<file path="src/rtl/rtc_timer_bank.sv">
// Multi-channel timer/RTC peripheral on the 24-bit I/O command bus.
// A shared programmable prescaler produces a tick. Each channel has a
// counter, a compare/alarm register, a match mode and an alarm flag.
// Ports:
//   clk    system clock, all state on the rising edge
//   rst    synchronous active-high reset
//   start  command valid, one command accepted per cycle
//   in     command {opcode[23:16], data[15:0]}
//   rdy    one-cycle reply strobe (GET/STAT)
//   out    reply {opcode, data}, zero when rdy is low
//   irq    OR of all channel alarm flags
//   led    active-low LED drive
module rtc_timer_bank #(
  parameter int unsigned CHANNELS = 4,
  parameter int unsigned CW       = 16,
  parameter int unsigned PSW      = 16,
  parameter int unsigned NLED     = 4
) (
  input  logic            clk,
  input  logic            rst,
  input  logic            start,
  input  logic [23:0]     in,
  output logic            rdy,
  output logic [23:0]     out,
  output logic            irq,
  output logic [NLED-1:0] led
);

  localparam logic [7:0] OP_RUN    = 8'd1;
  localparam logic [7:0] OP_STOP   = 8'd2;
  localparam logic [7:0] OP_SET    = 8'd3;
  localparam logic [7:0] OP_GET    = 8'd4;
  localparam logic [7:0] OP_ON     = 8'd5;
  localparam logic [7:0] OP_OFF    = 8'd6;
  localparam logic [7:0] OP_SEL    = 8'd7;
  localparam logic [7:0] OP_PRESC  = 8'd8;
  localparam logic [7:0] OP_ALARM  = 8'd9;
  localparam logic [7:0] OP_MODE   = 8'd10;
  localparam logic [7:0] OP_CLRIRQ = 8'd11;
  localparam logic [7:0] OP_STAT   = 8'd12;

  logic [CW-1:0]       count_q [CHANNELS];
  logic [CW-1:0]       count_d [CHANNELS];
  logic [CW-1:0]       cmp_q   [CHANNELS];
  logic [CW-1:0]       cmp_d   [CHANNELS];
  logic [1:0]          mode_q  [CHANNELS];
  logic [1:0]          mode_d  [CHANNELS];
  logic [CHANNELS-1:0] run_q, run_d;
  logic [CHANNELS-1:0] flag_q, flag_d;
  logic [3:0]          sel_q, sel_d;
  logic [PSW-1:0]      presc_div_q, presc_div_d;
  logic [PSW-1:0]      presc_cnt_q, presc_cnt_d;
  logic [NLED-1:0]     led_q, led_d;
  logic                rdy_q, rdy_d;
  logic [23:0]         out_q, out_d;
  logic                irq_q, irq_d;

  logic [7:0]          op;
  logic                tick;
  logic                match;
  logic [CW-1:0]       sel_count;

  // Command decode, prescaler and per-channel counter next state.
  always_comb begin
    count_d     = count_q;
    cmp_d       = cmp_q;
    mode_d      = mode_q;
    run_d       = run_q;
    flag_d      = flag_q;
    sel_d       = sel_q;
    presc_div_d = presc_div_q;
    led_d       = led_q;
    rdy_d       = 1'b0;
    out_d       = 24'd0;
    match       = 1'b0;
    sel_count   = '0;

    op          = start ? in[23:16] : 8'd0;
    tick        = (presc_cnt_q == presc_div_q);
    presc_cnt_d = tick ? '0 : presc_cnt_q + PSW'(1);

    for (int unsigned i = 0; i < CHANNELS; i++) begin
      if (4'(i) == sel_q) sel_count = count_q[i];
    end

    // Global commands; replies always carry pre-tick state.
    case (op)
      OP_GET: begin
        rdy_d = 1'b1;
        out_d = {OP_GET, 16'(sel_count)};
      end
      OP_STAT: begin
        rdy_d = 1'b1;
        out_d = {OP_STAT, 16'(flag_q)};
      end
      OP_ON, OP_OFF: begin
        for (int unsigned j = 0; j < NLED; j++) begin
          if (4'(j) == in[3:0]) led_d[j] = (op == OP_ON);
        end
      end
      OP_SEL: begin
        for (int unsigned i = 0; i < CHANNELS; i++) begin
          if (4'(i) == in[3:0]) sel_d = in[3:0];
        end
      end
      OP_PRESC: begin
        presc_div_d = in[PSW-1:0];
        presc_cnt_d = '0;
      end
      default: ;
    endcase

    for (int unsigned i = 0; i < CHANNELS; i++) begin
      // Tick processing first; selected-channel commands then override it.
      match = run_q[i] && tick && (count_q[i] == cmp_q[i]);
      if (run_q[i] && tick) begin
        if (match) begin
          flag_d[i] = 1'b1;
          case (mode_q[i])
            2'd1:    count_d[i] = '0;
            2'd2:    run_d[i]   = 1'b0;
            default: count_d[i] = count_q[i] + CW'(1);
          endcase
        end else begin
          count_d[i] = count_q[i] + CW'(1);
        end
      end

      if (4'(i) == sel_q) begin
        case (op)
          OP_RUN: begin
            run_d[i]   = 1'b1;
            count_d[i] = count_q[i];
            flag_d[i]  = flag_q[i];
          end
          OP_STOP: begin
            run_d[i]   = 1'b0;
            count_d[i] = count_q[i];
            flag_d[i]  = flag_q[i];
          end
          OP_SET:    count_d[i] = in[CW-1:0];
          OP_ALARM:  cmp_d[i]   = in[CW-1:0];
          OP_MODE:   mode_d[i]  = in[1:0];
          OP_CLRIRQ: flag_d[i]  = match;
          default: ;
        endcase
      end
    end

    irq_d = |flag_d;
  end

  // State registers.
  always_ff @(posedge clk) begin
    if (rst) begin
      for (int unsigned i = 0; i < CHANNELS; i++) begin
        count_q[i] <= '0;
        cmp_q[i]   <= '1;
        mode_q[i]  <= 2'd0;
      end
      run_q       <= '0;
      flag_q      <= '0;
      sel_q       <= 4'd0;
      presc_div_q <= '0;
      presc_cnt_q <= '0;
      led_q       <= '0;
      rdy_q       <= 1'b0;
      out_q       <= 24'd0;
      irq_q       <= 1'b0;
    end else begin
      count_q     <= count_d;
      cmp_q       <= cmp_d;
      mode_q      <= mode_d;
      run_q       <= run_d;
      flag_q      <= flag_d;
      sel_q       <= sel_d;
      presc_div_q <= presc_div_d;
      presc_cnt_q <= presc_cnt_d;
      led_q       <= led_d;
      rdy_q       <= rdy_d;
      out_q       <= out_d;
      irq_q       <= irq_d;
    end
  end

  assign rdy = rdy_q;
  assign out = out_q;
  assign irq = irq_q;
  assign led = ~led_q;

endmodule

</file>
<file path="config.mk">
export PLATFORM = ihp-sg13g2
export DESIGN_NAME = rtc_timer_bank
export DESIGN_NICKNAME = d
export VERILOG_FILES = /design/src/rtl/rtc_timer_bank.sv
export SDC_FILE = /design/constraint.sdc
export NUM_CORES = 1
export LEC_CHECK = 0
export BUFFER_PORTS_ARGS = -buffer_cell sg13g2_buf_4
export CORE_MARGIN = 22
export CORE_UTILIZATION = 60
export DETAILED_ROUTE_END_ITERATION = 10
export GPL_TIMING_DRIVEN = 0
export PLACE_DENSITY = 0.91
export SYNTH_ARGS = -nofsm -noshare
export SYNTH_HDL_FRONTEND = slang
export SYNTH_SLANG_ARGS = --single-unit
</file>
<file path="constraint.sdc">
create_clock -name clk -period 2.68 [get_ports clk]
set_input_delay 0.402 -clock clk [delete_from_list [all_inputs] [get_ports clk]]
set_output_delay 0.402 -clock clk [all_outputs]
set_load 0.005 [all_outputs]
</file>
; Word-level counts from Yosys, hierarchy flattened
; Index checks and enable logic that the tools add are counted.
[op_classes]
addsub = 5
n_mul = 0
n_div = 0
order_cmp = 0
eq_ne = 35
n_shift = 0
n_mux = 67
n_bitwise = 1
reduce_logical = 29
[op_table]
columns = op, count
row1 = 16-bit two-way mux, 16
row2 = 16-bit case mux with 2 select lines, 8
row3 = 16-bit by 1-bit adder with 16-bit output (second input constant), 5
row4 = 16-bit equality test, 5
row5 = 8-bit by 4-bit equality test with 1-bit output (second input constant), 5
row6 = 20-bit case mux with 2 select lines, 1
row7 = 8-bit by 3-bit equality test with 1-bit output (second input constant), 4
row8 = 1-bit two-way mux, 29
row9 = 2-bit AND reduction, 13
row10 = 2-bit by 4-bit equality test with 1-bit output (first input constant), 4
row11 = 8-bit by 2-bit equality test with 1-bit output (second input constant), 2
row12 = 4-bit two-way mux, 4
row13 = 1-bit case mux with 2 select lines, 8
row14 = 1-bit by 4-bit equality test with 1-bit output (first input constant), 2
row15 = 2-bit by 1-bit equality test with 1-bit output (second input constant), 4
row16 = 2-bit equality test (second input constant), 4
row17 = 8-bit by 1-bit equality test with 1-bit output (second input constant), 1
row18 = 1-bit logical AND, 8
row19 = 4-bit zero test, 2
row20 = 8-bit two-way mux, 1
row21 = 2-bit != test (second input constant), 4
row22 = 2-bit OR reduction, 3
row23 = 4-bit NOT, 1
row24 = 4-bit nonzero test, 1
row25 = 2 further kinds, 2
[word_totals]
register_bits = 210
latch_bits = 0
mem_bits_rw = 0
romBits = 0
output_inout_bits = 30
wordCells = 161
memories = 0

; Logic depth before layout (Yosys ltp)
; Gate-level depths: netlist of the first run.
[logic_depth]
ltp_word = 8
ltp_mapped = 13
depth_no_buf = 8

; Worst setup path after synthesis of the first run
; OpenSTA, ideal clock, no wires.
[synth_path]
path_type = input to register
from = in in[20]
to = reg count_q[9] (netlist name)
setup_ns = 0.126
t_arrival_ns = 1.481
t_required_ns = 2.554
path_slack_ns = 1.073
path_stages = 10
path_buffers = 2
path_cell_list = nor4_2 nand3_1 buf_4 nor2_2 nand2_2 nand3_1 buf_4 nor4_2 a221oi_1 a21oi_1
[synth_via]
elab_chain_cells = 5
word_cells_on_any_way = 8
cone_classes = eq/ne: 4 / mux: 3 / reduce/logical: 1
[synth_lines]
columns = item, line_no
row1 = start: declaration, 22  ; input logic [23:0] in,
row2 = 8-bit two-way mux (*), 78  ; op = start ? in[23:16] : 8'd0;
row3 = 8-bit by 2-bit equality test with 1-bit output / 8-bit by 1-bit equality test with 1-bit output (equally long branches), 130  ; case (op)
row4 = 2-bit OR reduction (no line), -
row5 = 16-bit case mux with 2 select lines, 130
row6 = 16-bit two-way mux, 129  ; if (4'(i) == sel_q) begin
row7 = end signal: assignment, 171  ; count_q <= count_d;
row8 = end: declaration, 42  ; logic [CW-1:0] count_q [CHANNELS];
; Every way passes the cells marked *; elsewhere a longest branch is shown, timed or not.
; A chain may end at the register's enable or synchronous reset.

; Worst setup path after layout of the first run
[layout_path]
from = reg presc_cnt_q[6]
to = reg irq_q (netlist: irq)
[layout_via]
elab_chain_cells = 8
word_cells_on_any_way = 26
cone_classes = eq/ne: 1 / mux: 16 / reduce/logical: 9
[layout_lines]
columns = item, line_no
row1 = start: declaration, 52  ; logic [PSW-1:0] presc_cnt_q, presc_cnt_d;
row2 = start signal: assignment, 178  ; presc_cnt_q <= presc_cnt_d;
row3 = 16-bit equality test (*), 79  ; tick = (presc_cnt_q == presc_div_q);
row4 = 1-bit logical AND, "115, 116"
row5 = 1-bit logical AND, 115  ; match = run_q[i] && tick && (count_q[i] == cmp_q[i]);
row6 = 1-bit two-way mux, 117  ; if (match) begin
row7 = 1-bit two-way mux, 116  ; if (run_q[i] && tick) begin
row8 = 1-bit case mux with 2 select lines, 130
row9 = 1-bit two-way mux, 129
row10 = 4-bit OR reduction (*), 150  ; irq_d = |flag_d;
row11 = end signal: assignment, 182  ; irq_q <= irq_d;
row12 = end: declaration, 56  ; logic irq_q, irq_d;
; Marks and branches as above.

==> impl_summary.md, run 1 <==
Finish
Counting the fill cells in the layout gives 1776. The footprint of the flip-flops and latches is 0.00999 sq mm. The utilization after layout is 0.716. With fillers left out, the area of the finished cells amounts to 0.0281 sq mm.

The share of cells above drive strength 1 is 0.115. 0 antenna diodes ended up in the layout. The net count of the finished layout is 2026.

Compared with the post-synthesis result, the final layout area differs by 17.3%. The multi-input combinational cells in the finished layout cover a total of 0.0115 sq mm.

Hold path
In this run the most critical hold path is launched from led_q[2]$_SDFFE_PP0P_. The endpoint with the worst hold slack is led_q[2]$_SDFFE_PP0P_. The worst hold path belongs to the class reg2reg. The worst hold path was traced through 2 stages.

Detailed routing
The first detailed-routing pass took 5 iterations. The number of vias per cell after detailed routing is 6.93. The detailed router put a total of 27.4 mm of wire on Metal2. Dividing the detail-routed wire length by the instance count gives 33.4 um.

The routed length on Metal3 is 27.5 mm. The wire length reported by the detailed router is 66.8 mm. The starting DRC count in detailed routing is 1441. Once detail routing completed, the nets flagged for antenna violations numbered 0.

In the routed design, unresolved DRC markers number 0. Summed over all nets, wire length on Metal4 after detailed routing comes to 10.8 mm. The via count is 13900.

Floorplan
The initial utilization of the core area, before any placement, comes to 0.611. From left edge to right edge, the die measures 244 um. The flow inserted 0 tap cells. The chip height is 244 um. The total die area is 0.0595 sq mm. The count of pins on the block boundary is 57.

The number of standard-cell rows in the floorplan is 52. The floorplan step defined a core boundary enclosing 0.0392 sq mm.

Synth
The combined area of all synthesized cells is 0.0240 sq mm. The portion of synthesized area spent on multiplexers is 0.000757. In this run, distinct cell masters in the synthesized netlist total 38. The share of synthesized area in the top cell type comes to 0.417.

The synthesized-area fraction occupied by ao, oa, aoi and oai cells came to 0.165. The synthesized design spends more area on one cell type than any other, namely sg13g2_dfrbpq_1. In the post-synthesis netlist, the biggest area contributors are sg13g2_dfrbpq_1 (42%), sg13g2_o21ai_1 (6.5%), sg13g2_nand2_1 (5.5%), sg13g2_a21oi_1 (5.4%), sg13g2_xnor2_1 (5.1%). After synthesis, the largest family of logic cells by area is simple AND/OR/NAND/NOR gates. The most frequently used flop master after synthesis is sg13g2_dfrbpq_1. For this run, the register share of the synthesized area comes to 0.417. The fraction of synthesized cell area in xor and xnor cells is 0.0612. Counting every instance in the synthesized netlist gives 1619.

The synthesis warning total is 1. The average cell area after synthesis is 14.8 sq um. The synthesized flop and latch total is 204. Of the total synthesized cell area, the portion taken by AND, OR, NAND and NOR gates is 0.254.

STA
The final worst-path cycle share is 0.886. Setup repair after global routing left no endpoint under its margin. For this run, the top clock speed supported by timing is 421 MHz. Setup violations remaining at the end of the flow were counted as 0. The final max-slew violation count is 0. At the pin with the least slew margin, the transition time is 458 ps.

The max-fanout violation count is 0. The clock period could shrink to 2370 ps. The number of hold-slack violations in the final timing report is 0. The total negative slack for setup checks is 0 ps. In the post-route analysis, the smallest setup slack over all paths is 306 ps.

The tightest slew margin relative to the limit is 0.817. The setup skew after layout is 11.4 ps.

Critical path
The launch point of the worst reg-to-reg path is presc_cnt_q[6]$_SDFF_PP0_. The arrival time of data at the critical path endpoint is 2520 ps. The worst path required time is 2830 ps. For the worst flop-to-flop path, the logic depth is 12. STA classifies the critical path startpoint as a flip-flop. The largest fanout on the critical path is 8.

Across all register-to-register paths, the minimum setup slack is 310 ps. The destination of the worst register-to-register timing path is irq$_SDFF_PP0_. The kind of end point of the critical path is a flip-flop. The critical path is of the reg2reg type.

GRT
The number of antenna violations at the first check in global routing is 1. The via count of the first global-routing pass is 12900. The overall overflow remaining after global route is 0.

The pin count of the biggest net entering global routing is 9. The first global-routing pass estimated 98.5 mm of wire. The aggregate global-route resource usage is 0.147.

CTS
Counting along the longest clock path gives a buffer depth of 3. The count of H-tree levels built during CTS is 2. In this run the post-CTS setup repair buffer count came out at 0. The number of buffers inserted for hold repair after clock tree synthesis is 0.

Clock tree synthesis inserted a total of 31 buffers. The clock insertion delay at the later pin of the skew report is 320 ps. The clock tree from TritonCTS is built. Clock-pin slew was measured on the worst setup and hold paths at 30 ps. After clock tree synthesis, the repair step resized 0 gates. The clock drives 204 sinks. CTS placed an instance of sg13g2_buf_8 at the clock tree root.

Placement
At the placement stage, the worst setup path has a slack of 114 ps. The congestion estimate from routability-driven global placement came to 0.591. Detailed placement ended at an HPWL of 50.5 mm.

The cell area after placement is 0.0267 sq mm. In this run the tool buffered the top-level ports with 33 buffer cells.

Run
The count of maximum capacitance violations is 0.

Run status
The run finished with clean final reports.

Pwr
In this run the power density over the cells is 241 mW/mm^2. IR analysis of the VDD net gives a maximum drop of 6.78 mV. The standby leakage power is 873 nW.
cell usage in the layout (no fill, tap or decap), types with 4 or more instances in the layout:
cell / n
sg13g2_dfrbpq_1: 204
sg13g2_tiehi: 204
sg13g2_buf_1: 192
sg13g2_nand2_1: 181
sg13g2_o21ai_1: 172
sg13g2_a21oi_1: 143
sg13g2_nand3_1: 128
sg13g2_nor2_1: 87
sg13g2_xnor2_1: 84
sg13g2_buf_2: 64
sg13g2_buf_4: 55
sg13g2_and2_1: 54
sg13g2_a22oi_1: 46
sg13g2_nor3_1: 40
sg13g2_inv_1: 39
sg13g2_nand4_1: 36
sg13g2_buf_8: 34
sg13g2_buf_16: 28
sg13g2_a221oi_1: 21
sg13g2_nor4_1: 18
sg13g2_nor2b_1: 17
sg13g2_xor2_1: 17
sg13g2_nand2b_1: 16
sg13g2_nand3b_1: 15
sg13g2_a21o_1: 15
sg13g2_and4_1: 12
sg13g2_nor4_2: 11
sg13g2_nor3_2: 11
sg13g2_nand2_2: 10
sg13g2_and3_1: 9
sg13g2_or2_1: 8
sg13g2_a21oi_2: 7
sg13g2_nor2_2: 6
sg13g2_tielo: 6
sg13g2_or3_1: 4
flip-flops by register name (all words and copies together), names as in the netlist, 8 cells and up:
name         cells
presc_cnt_q     16
cmp_q           64
count_q         64
mode_q           8
presc_div_q     16
out             18
worst max-delay path, cell delays in order (launching register included):
cell	delay, ps
sg13g2_dfrbpq_1	230
sg13g2_xnor2_1	120
sg13g2_nand4_1	170
sg13g2_nor4_2	200
sg13g2_buf_8	130
sg13g2_buf_1	250
sg13g2_buf_2	200
sg13g2_buf_1	240
sg13g2_nand3_1	190
sg13g2_nand2b_1	130
sg13g2_a22oi_1	110
sg13g2_nor4_1	80
sg13g2_nor2_1	160
stage by stage:
step / hold slack (ps) / std cells / power (mW)
after floorplan: 265 / 1827 / 4.12
after global placement: 275 / 1860 / 4.19
after detailed placement: 283 / 1966 / 4.21
after CTS: 293 / 2000 / 6.75
after global routing: 309 / 2000 / 6.89
final: 292 / 2000 / 6.77
synth_stat cells (all sizes together) (2+ instances only):
| master | number |
|---|---|
| a21o | 15 |
| a21oi | 150 |
| a221oi | 21 |
| a22oi | 46 |
| and2 | 54 |
| and3 | 10 |
| and4 | 12 |
| buf | 201 |
| dfrbpq | 204 |
| inv | 39 |
| nand2 | 191 |
| nand2b | 16 |
| nand3 | 128 |
| nand3b | 15 |
| nand4 | 36 |
| nor2 | 93 |
| nor2b | 17 |
| nor3 | 51 |
| nor4 | 29 |
| o21ai | 172 |
| or2 | 9 |
| or3 | 4 |
| or4 | 2 |
| xnor2 | 84 |
| xor2 | 17 |
layout make-up:
class,count,area share
multi-input cells,1173,0.410
flip-flops and latches,204,0.355
plain buffers,201,0.0785
tie cells,210,0.0542
clock buffers,33,0.0494
repair buffers,139,0.0444
inverters,39,0.00755
clock inverters,1,0.000387
where the power goes:
part / switching [mW] / total (mW) / internal (mW)
Combinational: 0.170 / 0.209 / 0.0383
Clock: 0.930 / 2.58 / 1.65
Sequential: 0.000694 / 3.99 / 3.99
Total: 1.10 / 6.77 / 5.67
logic make-up after synthesis:
kind of cell    Yosys count
other cells               2
buf+inv                 240
xor+xnor                101
simple gates            667
flops                   204
compound gates          404
mux                       1
worst max-delay path by stage:
stage                                         start                        to  slack (ps)  depth (start not counted)
after floorplan                              in[20]   count_q[9]$_SDFFE_PP0P_        1070                         10
after CTS                 presc_cnt_q[0]$_SDFF_PP0_            irq$_SDFF_PP0_         370                         13
after global placement                       in[20]   count_q[9]$_SDFFE_PP0P_         670                         11
after detailed placement                     in[20]  count_q[29]$_SDFFE_PP0P_         110                         13
after global routing      presc_cnt_q[0]$_SDFF_PP0_            irq$_SDFF_PP0_         200                         13
final                     presc_cnt_q[6]$_SDFF_PP0_            irq$_SDFF_PP0_         310                         12
per-layer routing:
metal / vias up / global-route usage / share of wire
Metal5: - / 0.00334 / 0.016
Metal3: 1314 / 0.220 / 0.41
Metal1: 6292 / - / -
Metal4: 128 / 0.0372 / 0.16
Metal2: 6134 / 0.347 / 0.41
Note: power is estimated with default switching activity, not from simulation.
==> run 2, diff against run 1 <==
--- a/config.mk
+++ b/config.mk
@@ -6,11 +6,13 @@
 export NUM_CORES = 1
 export LEC_CHECK = 0
 export BUFFER_PORTS_ARGS = -buffer_cell sg13g2_buf_4
+export CELL_PAD_IN_SITES_DETAIL_PLACEMENT = 1
+export CELL_PAD_IN_SITES_GLOBAL_PLACEMENT = 1
 export CORE_MARGIN = 22
-export CORE_UTILIZATION = 60
+export CORE_UTILIZATION = 54
 export DETAILED_ROUTE_END_ITERATION = 10
 export GPL_TIMING_DRIVEN = 0
-export PLACE_DENSITY = 0.91
+export PLACE_DENSITY = 0.95
 export SYNTH_ARGS = -nofsm -noshare
 export SYNTH_HDL_FRONTEND = slang
 export SYNTH_SLANG_ARGS = --single-unit
==> run 2 against run 1 <==
  * Clock-buffer cell count stayed put
  * First-iteration DRC count rose by 5.3%
  * Flip-flop and latch count is the same
  * Sequential share of layout area unchanged
  * Non-clock buffer count unchanged
  * Core utilization is 7.3 points lower
  * Critical path depth up 1
  * Worst hold slack lost 57 ps
  * Die area rose by 9.1%
==> impl_summary.md, run 2 (synthesized netlist as in run 1, its figures left out) <==
Finish
Once layout is complete, the utilization of the core stands at 0.643. In the layout the commonest cells are sg13g2_dfrbpq_1 (204), sg13g2_tiehi (204), sg13g2_buf_1 (192). The net count reported at finish is 2026.

The final cell count without fillers is 2000. The final antenna diode count is 0. The share of cells above drive strength 1 is 0.115. The finished cells cover 0.0281 sq mm.

Relative to the synthesized area, the layout overhead comes to 17.3%.

CTS
The number of buffers inserted for hold repair after clock tree synthesis is 0. The clock insertion delay at the later pin of the skew report is 310 ps. The clock net sink count is 204. In this run the number of H-tree levels came out at 2. In this run the post-CTS setup repair buffer count came out at 0. The clock tree from TritonCTS is built. Counting the buffers created by CTS gives 31. The clock-pin slew of the registers on the worst-case setup and hold paths is 30 ps. The number of gates resized after CTS is 0. The maximum number of buffers from clock root to sink is 3.

The cell at the root of the clock tree is sg13g2_buf_8.

STA
At the pin with the least slew margin, the transition time is 500 ps. Setup violations remaining at the end of the flow were counted as 0. After routing, the total negative slack on setup checks comes to 0 ps.

In this run the tightest slew margin relative to its limit is 0.800. The routed design could run at a clock period as short as 2460 ps. The setup skew after layout is 13.0 ps. The final worst-path cycle share is 0.919. The final max-slew violation count is 0. The number of hold-slack violations in the final timing report was 0. Timing would allow up to 406 MHz. The max-fanout violation count was 0. Setup repair after global routing left no endpoint under its margin.

Floorplan
The area inside the core boundary is 0.0437 sq mm. For this floorplan the total number of well-tap instances is 0. The total die area is 0.0648 sq mm. The number of standard-cell rows in the floorplan is 55. In this run the vertical extent of the chip is 255 um. The die is 255 um wide. For this configuration, the core starts out at a cell density of 0.548. 57 I/O pins were placed.

GRT
The overall overflow remaining after global route is 0. The aggregate global-route resource usage is 0.154. The first global-routing pass estimated 112 mm of wire. The number of antenna violations at the first check in global routing is 0. The via count of the first global-routing pass is 13500. The pin count of the biggest net entering global routing is 9.

Critical path
Together, buffers and inverters on the worst path number 5. Along the worst path, the maximum fanout reaches 8. The worst path required time is 2850 ps. The signal on the critical path passes through xnor2_1, nand4_1, nor4_2, buf_8, buf_1, and2_1, buf_8, buf_8, buf_1, nand3_1, nor4_1, a221oi_1, a21oi_1. The startpoint class of the critical path is a flip-flop. At the worst endpoint, the arrival time is 2630 ps. The kind of end point of the critical path is a flip-flop.

In this design, the stage delay of the slowest critical-path cell is 250 ps. The worst setup path is of the reg2reg kind. Broken down by cell family, the worst path's largest delay share belongs to simple AND/OR/NAND/NOR gates.

Setup slack on the worst reg-to-reg path comes out at 220 ps. The slowest cell on the critical path is sg13g2_dfrbpq_1. The most frequent cell on the critical path is sg13g2_buf_8.

Detailed routing
The routed length per instance is 38.7 um. The first TritonRoute pass finished after 7 iterations. The starting DRC count in detailed routing is 1517. In the routed design, unresolved DRC markers number 0. In this run the remaining antenna-violating nets after routing total 0. The number of vias per cell after detailed routing is 7.10.

Summing over every cut layer, the via total after detailed routing is 14200. The final layout contains routed wiring with a total length of 77.3 mm.

Pwr
The total power is 6.82 mW. The maximum vdd drop is 4.85 mV. In this run the power density over the cells is 243 mW/mm^2. The standby leakage power is 898 nW.

Placement
The routability congestion estimate is 0.551. The number of instances in the placed design is 1966. After detailed placement, the total cell area comes to 0.0267 sq mm.

The port buffer count is 33. Detailed placement finished with a half-perimeter wire length of 56.0 mm.

Hold path
The path class of the lowest-slack min-delay path is in2reg.

Run status
The run finished with clean final reports.

Run
The count of maximum capacitance violations is 0.
==> run 2: path summary, 6_finish.rpt <==
path                                            startpoint                  endpoint  cells after the start
worst min-delay path                                in[16]            rdy$_SDFF_PP0_                      2
worst max-delay path            presc_cnt_q[13]$_SDFF_PP0_  count_q[27]$_SDFFE_PP0P_                     13
worst min register to register       led_q[0]$_SDFFE_PP0P_     led_q[0]$_SDFFE_PP0P_                      2
worst max register to register  presc_cnt_q[13]$_SDFF_PP0_  count_q[27]$_SDFFE_PP0P_                     13
==> run 2: routing by layer <==
layer / track usage / vias to the layer above / wire length [um]
Metal4: 0.0224 / 58 / 8480
Metal3: 0.226 / 990 / 32100
Metal1: - / 6293 / -
Metal2: 0.388 / 6864 / 36300
Metal5: 0.00128 / - / 429
==> run 2: worst register-to-register path, stage by stage (launching register included) <==
cell	delay [ps]
sg13g2_dfrbpq_1	250
sg13g2_xnor2_1	200
sg13g2_nand4_1	220
sg13g2_nor4_2	220
sg13g2_buf_8	130
sg13g2_buf_1	220
sg13g2_and2_1	180
sg13g2_buf_8	90
sg13g2_buf_8	70
sg13g2_buf_1	150
sg13g2_nand3_1	240
sg13g2_nor4_1	170
sg13g2_a221oi_1	70
sg13g2_a21oi_1	130
==> run 2: cell type report <==
class                           instances  area [sq um]
Buffer                                201          2210
Clock buffer                           33          1390
Clock inverter                          1          10.9
Fill cell                            3000         15600
Inverter                               39           212
Multi-Input combinational cell       1173         11500
Sequential cell                       204          9990
Tie cell                              210          1520
Timing Repair Buffer                  139          1250
==> run 2: report_power, final <==
group          switching, mW  total (mW)  internal (mW)
Sequential          0.000796        3.99           3.99
Combinational          0.179       0.218         0.0384
Clock                  0.969        2.62           1.65
Total                   1.15        6.82           5.67
==> run 2: metrics by stage <==
stage / setup slack, ps / hold WS (ps)
6_report: 218 / 235
5_1_grt: 89.1 / 205
4_1_cts: 306 / 206
3_5_place_dp: 101 / 296
3_3_place_gp: 608 / 278
2_1_floorplan: 1070 / 265
==> run 3, diff against run 2 <==
--- a/config.mk
+++ b/config.mk
@@ -11,7 +11,8 @@
 export CORE_MARGIN = 22
 export CORE_UTILIZATION = 54
 export DETAILED_ROUTE_END_ITERATION = 10
-export GPL_TIMING_DRIVEN = 0
+export GPL_TIMING_DRIVEN = 1
+export MAX_ROUTING_LAYER = Metal4
 export PLACE_DENSITY = 0.95
 export SYNTH_ARGS = -nofsm -noshare
 export SYNTH_HDL_FRONTEND = slang
==> run 3 against run 2 <==
  * Fmax is 8.8% higher
  * Critical path depth is 3 lower
  * Global-route usage increased by 3.0 points
  * Design area fell by 5.8%
  * First-iteration DRC count shrank 18%
  * Clock skew fell by 3.3 ps
  * Combinational power down 13%
  * Core utilization down 3.7 points
  * Sequential share of layout area up 2.2 points
  * Clock power is essentially flat
  * Cell count down 7.0%
  * Largest power group unchanged
  * Highest routed layer is now Metal4
==> impl_summary.md, run 3 (synthesized netlist as in run 1, its figures left out) <==
Critical path
STA puts the critical path data arrival time at 2420 ps. The signal on the critical path passes through xnor2_1, nand4_1, nor4_2, buf_2, buf_1, and2_1, nand3_1, o21ai_1, nor2_1, nor3_1. The kind of end point of the critical path is a flip-flop. The kind of cell with the highest combined delay on the critical path is simple AND/OR/NAND/NOR gates. On the worst path, the slowest cell contributes a delay of 330 ps. The worst path required time is 2840 ps.

The worst setup path is launched from a flip-flop. By startpoint and endpoint, the worst setup path is classified as reg2reg. Along the worst path, the maximum fanout reaches 8. On the critical path, the stage with the largest delay is an instance of sg13g2_nand3_1. The number of buffers and inverters on the critical path is 2.

Floorplan
The area inside the core boundary is 0.0437 sq mm. Measured along the x axis, the die boundary spans 255 um. The effective utilization at floorplan is 0.548. The number of well taps is 0. The number of standard-cell rows in the floorplan is 55. The chip height is 255 um. The total die area is 0.0648 sq mm. During I/O placement, the number of pins put on the boundary was 57.

Run
Max-cap violations in this run came to 0.

Detailed routing
The DRC violations left is 0. The wire length reported by the detailed router is 66.8 mm. After detailed routing, the average wire length per cell comes to 35.9 um. The via count is 13000. The detail route stage leaves a number of antenna-violating nets equal to 0. The first TritonRoute pass finished after 5 iterations.

The number of vias per cell after detailed routing is 7.00. The first routing iteration left 1243 violations.

STA
Setup total negative slack on the finished layout was measured at 0 ps. The final count of negative-setup-slack endpoints is 0. Setup repair after global routing left no endpoint under its margin. For the pin with the worst max-slew slack, the measured transition is 507 ps. The number of hold-slack violations in the final timing report was 0. The max-fanout violation count was 0. The final max-slew violation count is 0. The final worst-path cycle share is 0.844. The minimum clock period after layout is 2260 ps. The tightest slew margin relative to the limit is 0.798.

The setup skew after layout is 9.70 ps. The maximum achievable frequency is 442 MHz.

Placement
The count of buffers added on input and output ports is 50. The routability congestion estimate is 0.732. The detailed placer's ending HPWL is 49.3 mm. In this run the cell area measured after placement is 0.0251 sq mm.

Run status
The run finished with clean final reports.

CTS
The clock-pin slew of the registers on the worst-case setup and hold paths is 30 ps. Gates resized during post-CTS repair numbered 0. The number of buffers inserted for hold repair after clock tree synthesis is 0. The cell at the root of the clock tree is sg13g2_buf_8. The count of H-tree levels built during CTS is 2. The clock tree from TritonCTS is built. The TritonCTS buffer count is 31.

The longest clock path from root to sink contains 3 buffers. CTS saw 204 sinks. The clock insertion delay at the later pin of the skew report is 310 ps. Buffers added to address setup during post-CTS repair amount to 0.

GRT
The wire length of the first global-routing pass is 99.4 mm. The total overflow left after global routing is 0. The number of antenna violations at the first check in global routing is 0.

The via count of the first global-routing pass is 12800. Entering global routing, the biggest net connects 9 pins. The aggregate global-route resource usage is 0.184.

Finish
The utilization after layout is 0.606. Summing all non-filler instances in the final layout gives an area of 0.0265 sq mm. The share of cells above drive strength 1 is 0.0753. 0 antenna diodes ended up in the layout.

The net count reported at finish is 1885. In the layout the commonest cells are sg13g2_dfrbpq_1 (204), sg13g2_tiehi (204), sg13g2_nand2_1 (181). The area growth from synthesis to final layout is 10.6%.

Pwr
The maximum vdd drop is 7.69 mV. The power density over the cells is 256 mW/mm^2. Summed over all cells, the static leakage comes to 987 nW.

Hold path
The worst hold path belongs to the class reg2reg.
## run 3: changes by cell type in the layout (fill, tap and decap cells not counted)
cell	delta
sg13g2_buf_8	-29
sg13g2_buf_2	-57
sg13g2_buf_1	-52
sg13g2_buf_4	-3
## run 3: per-layer routing
| layer | global-route usage | vias up | wire [um] |
|---|---|---|---|
| Metal1 | - | 6006 | - |
| Metal2 | 0.332 | 6190 | 31900 |
| Metal3 | 0.195 | 824 | 28000 |
| Metal4 | 0.0223 | 0 | 6880 |
| Metal5 | - | - | 0 |
## run 3: path summary, 6_finish.rpt
kind	slack, ps	cells after the start	to	start
max	420	10	count_q[11]$_SDFFE_PP0P_	presc_cnt_q[0]$_SDFF_PP0_
min reg2reg	290	1	sel_q[2]$_SDFFE_PP0P_	sel_q[2]$_SDFFE_PP0P_
max reg2reg	420	10	count_q[11]$_SDFFE_PP0P_	presc_cnt_q[0]$_SDFF_PP0_
min	290	1	sel_q[2]$_SDFFE_PP0P_	sel_q[2]$_SDFFE_PP0P_
## run 3: cell type report
type | count | area (sq um)
clock buffers | 33 | 1390
clock inverters | 1 | 10.9
fillers | 3019 | 17200
inverters | 39 | 212
multi-input cells | 1173 | 11500
flip-flops and latches | 204 | 9990
tie cells | 210 | 1520
repair buffers | 199 | 1830
## run 3: worst register-to-register path, delay by kind of cell, from the launching register on
kind / cells / stage delay (ps)
AO/OA/AOI/OAI: 1 / 210
XOR/XNOR: 1 / 130
flip-flops: 1 / 260
buffers and inverters: 2 / 420
AND/OR/NAND/NOR: 6 / 1100
## run 3: stage by stage
stage / cells / hold slack (ps) / setup WS [ps] / power, mW
floorplan: 1827 / 265 / 1070 / 4.12
global placement: 1825 / 279 / 516 / 4.19
detailed placement: 1825 / 285 / 434 / 4.20
CTS: 1859 / 292 / 461 / 6.76
global route: 1859 / 286 / 251 / 6.87
finish: 1859 / 292 / 417 / 6.78
## run 3: report_power, final
part	switching, mW	internal (mW)
Combinational	0.151	0.0391
Clock	0.954	1.65
Sequential	0.00151	3.99
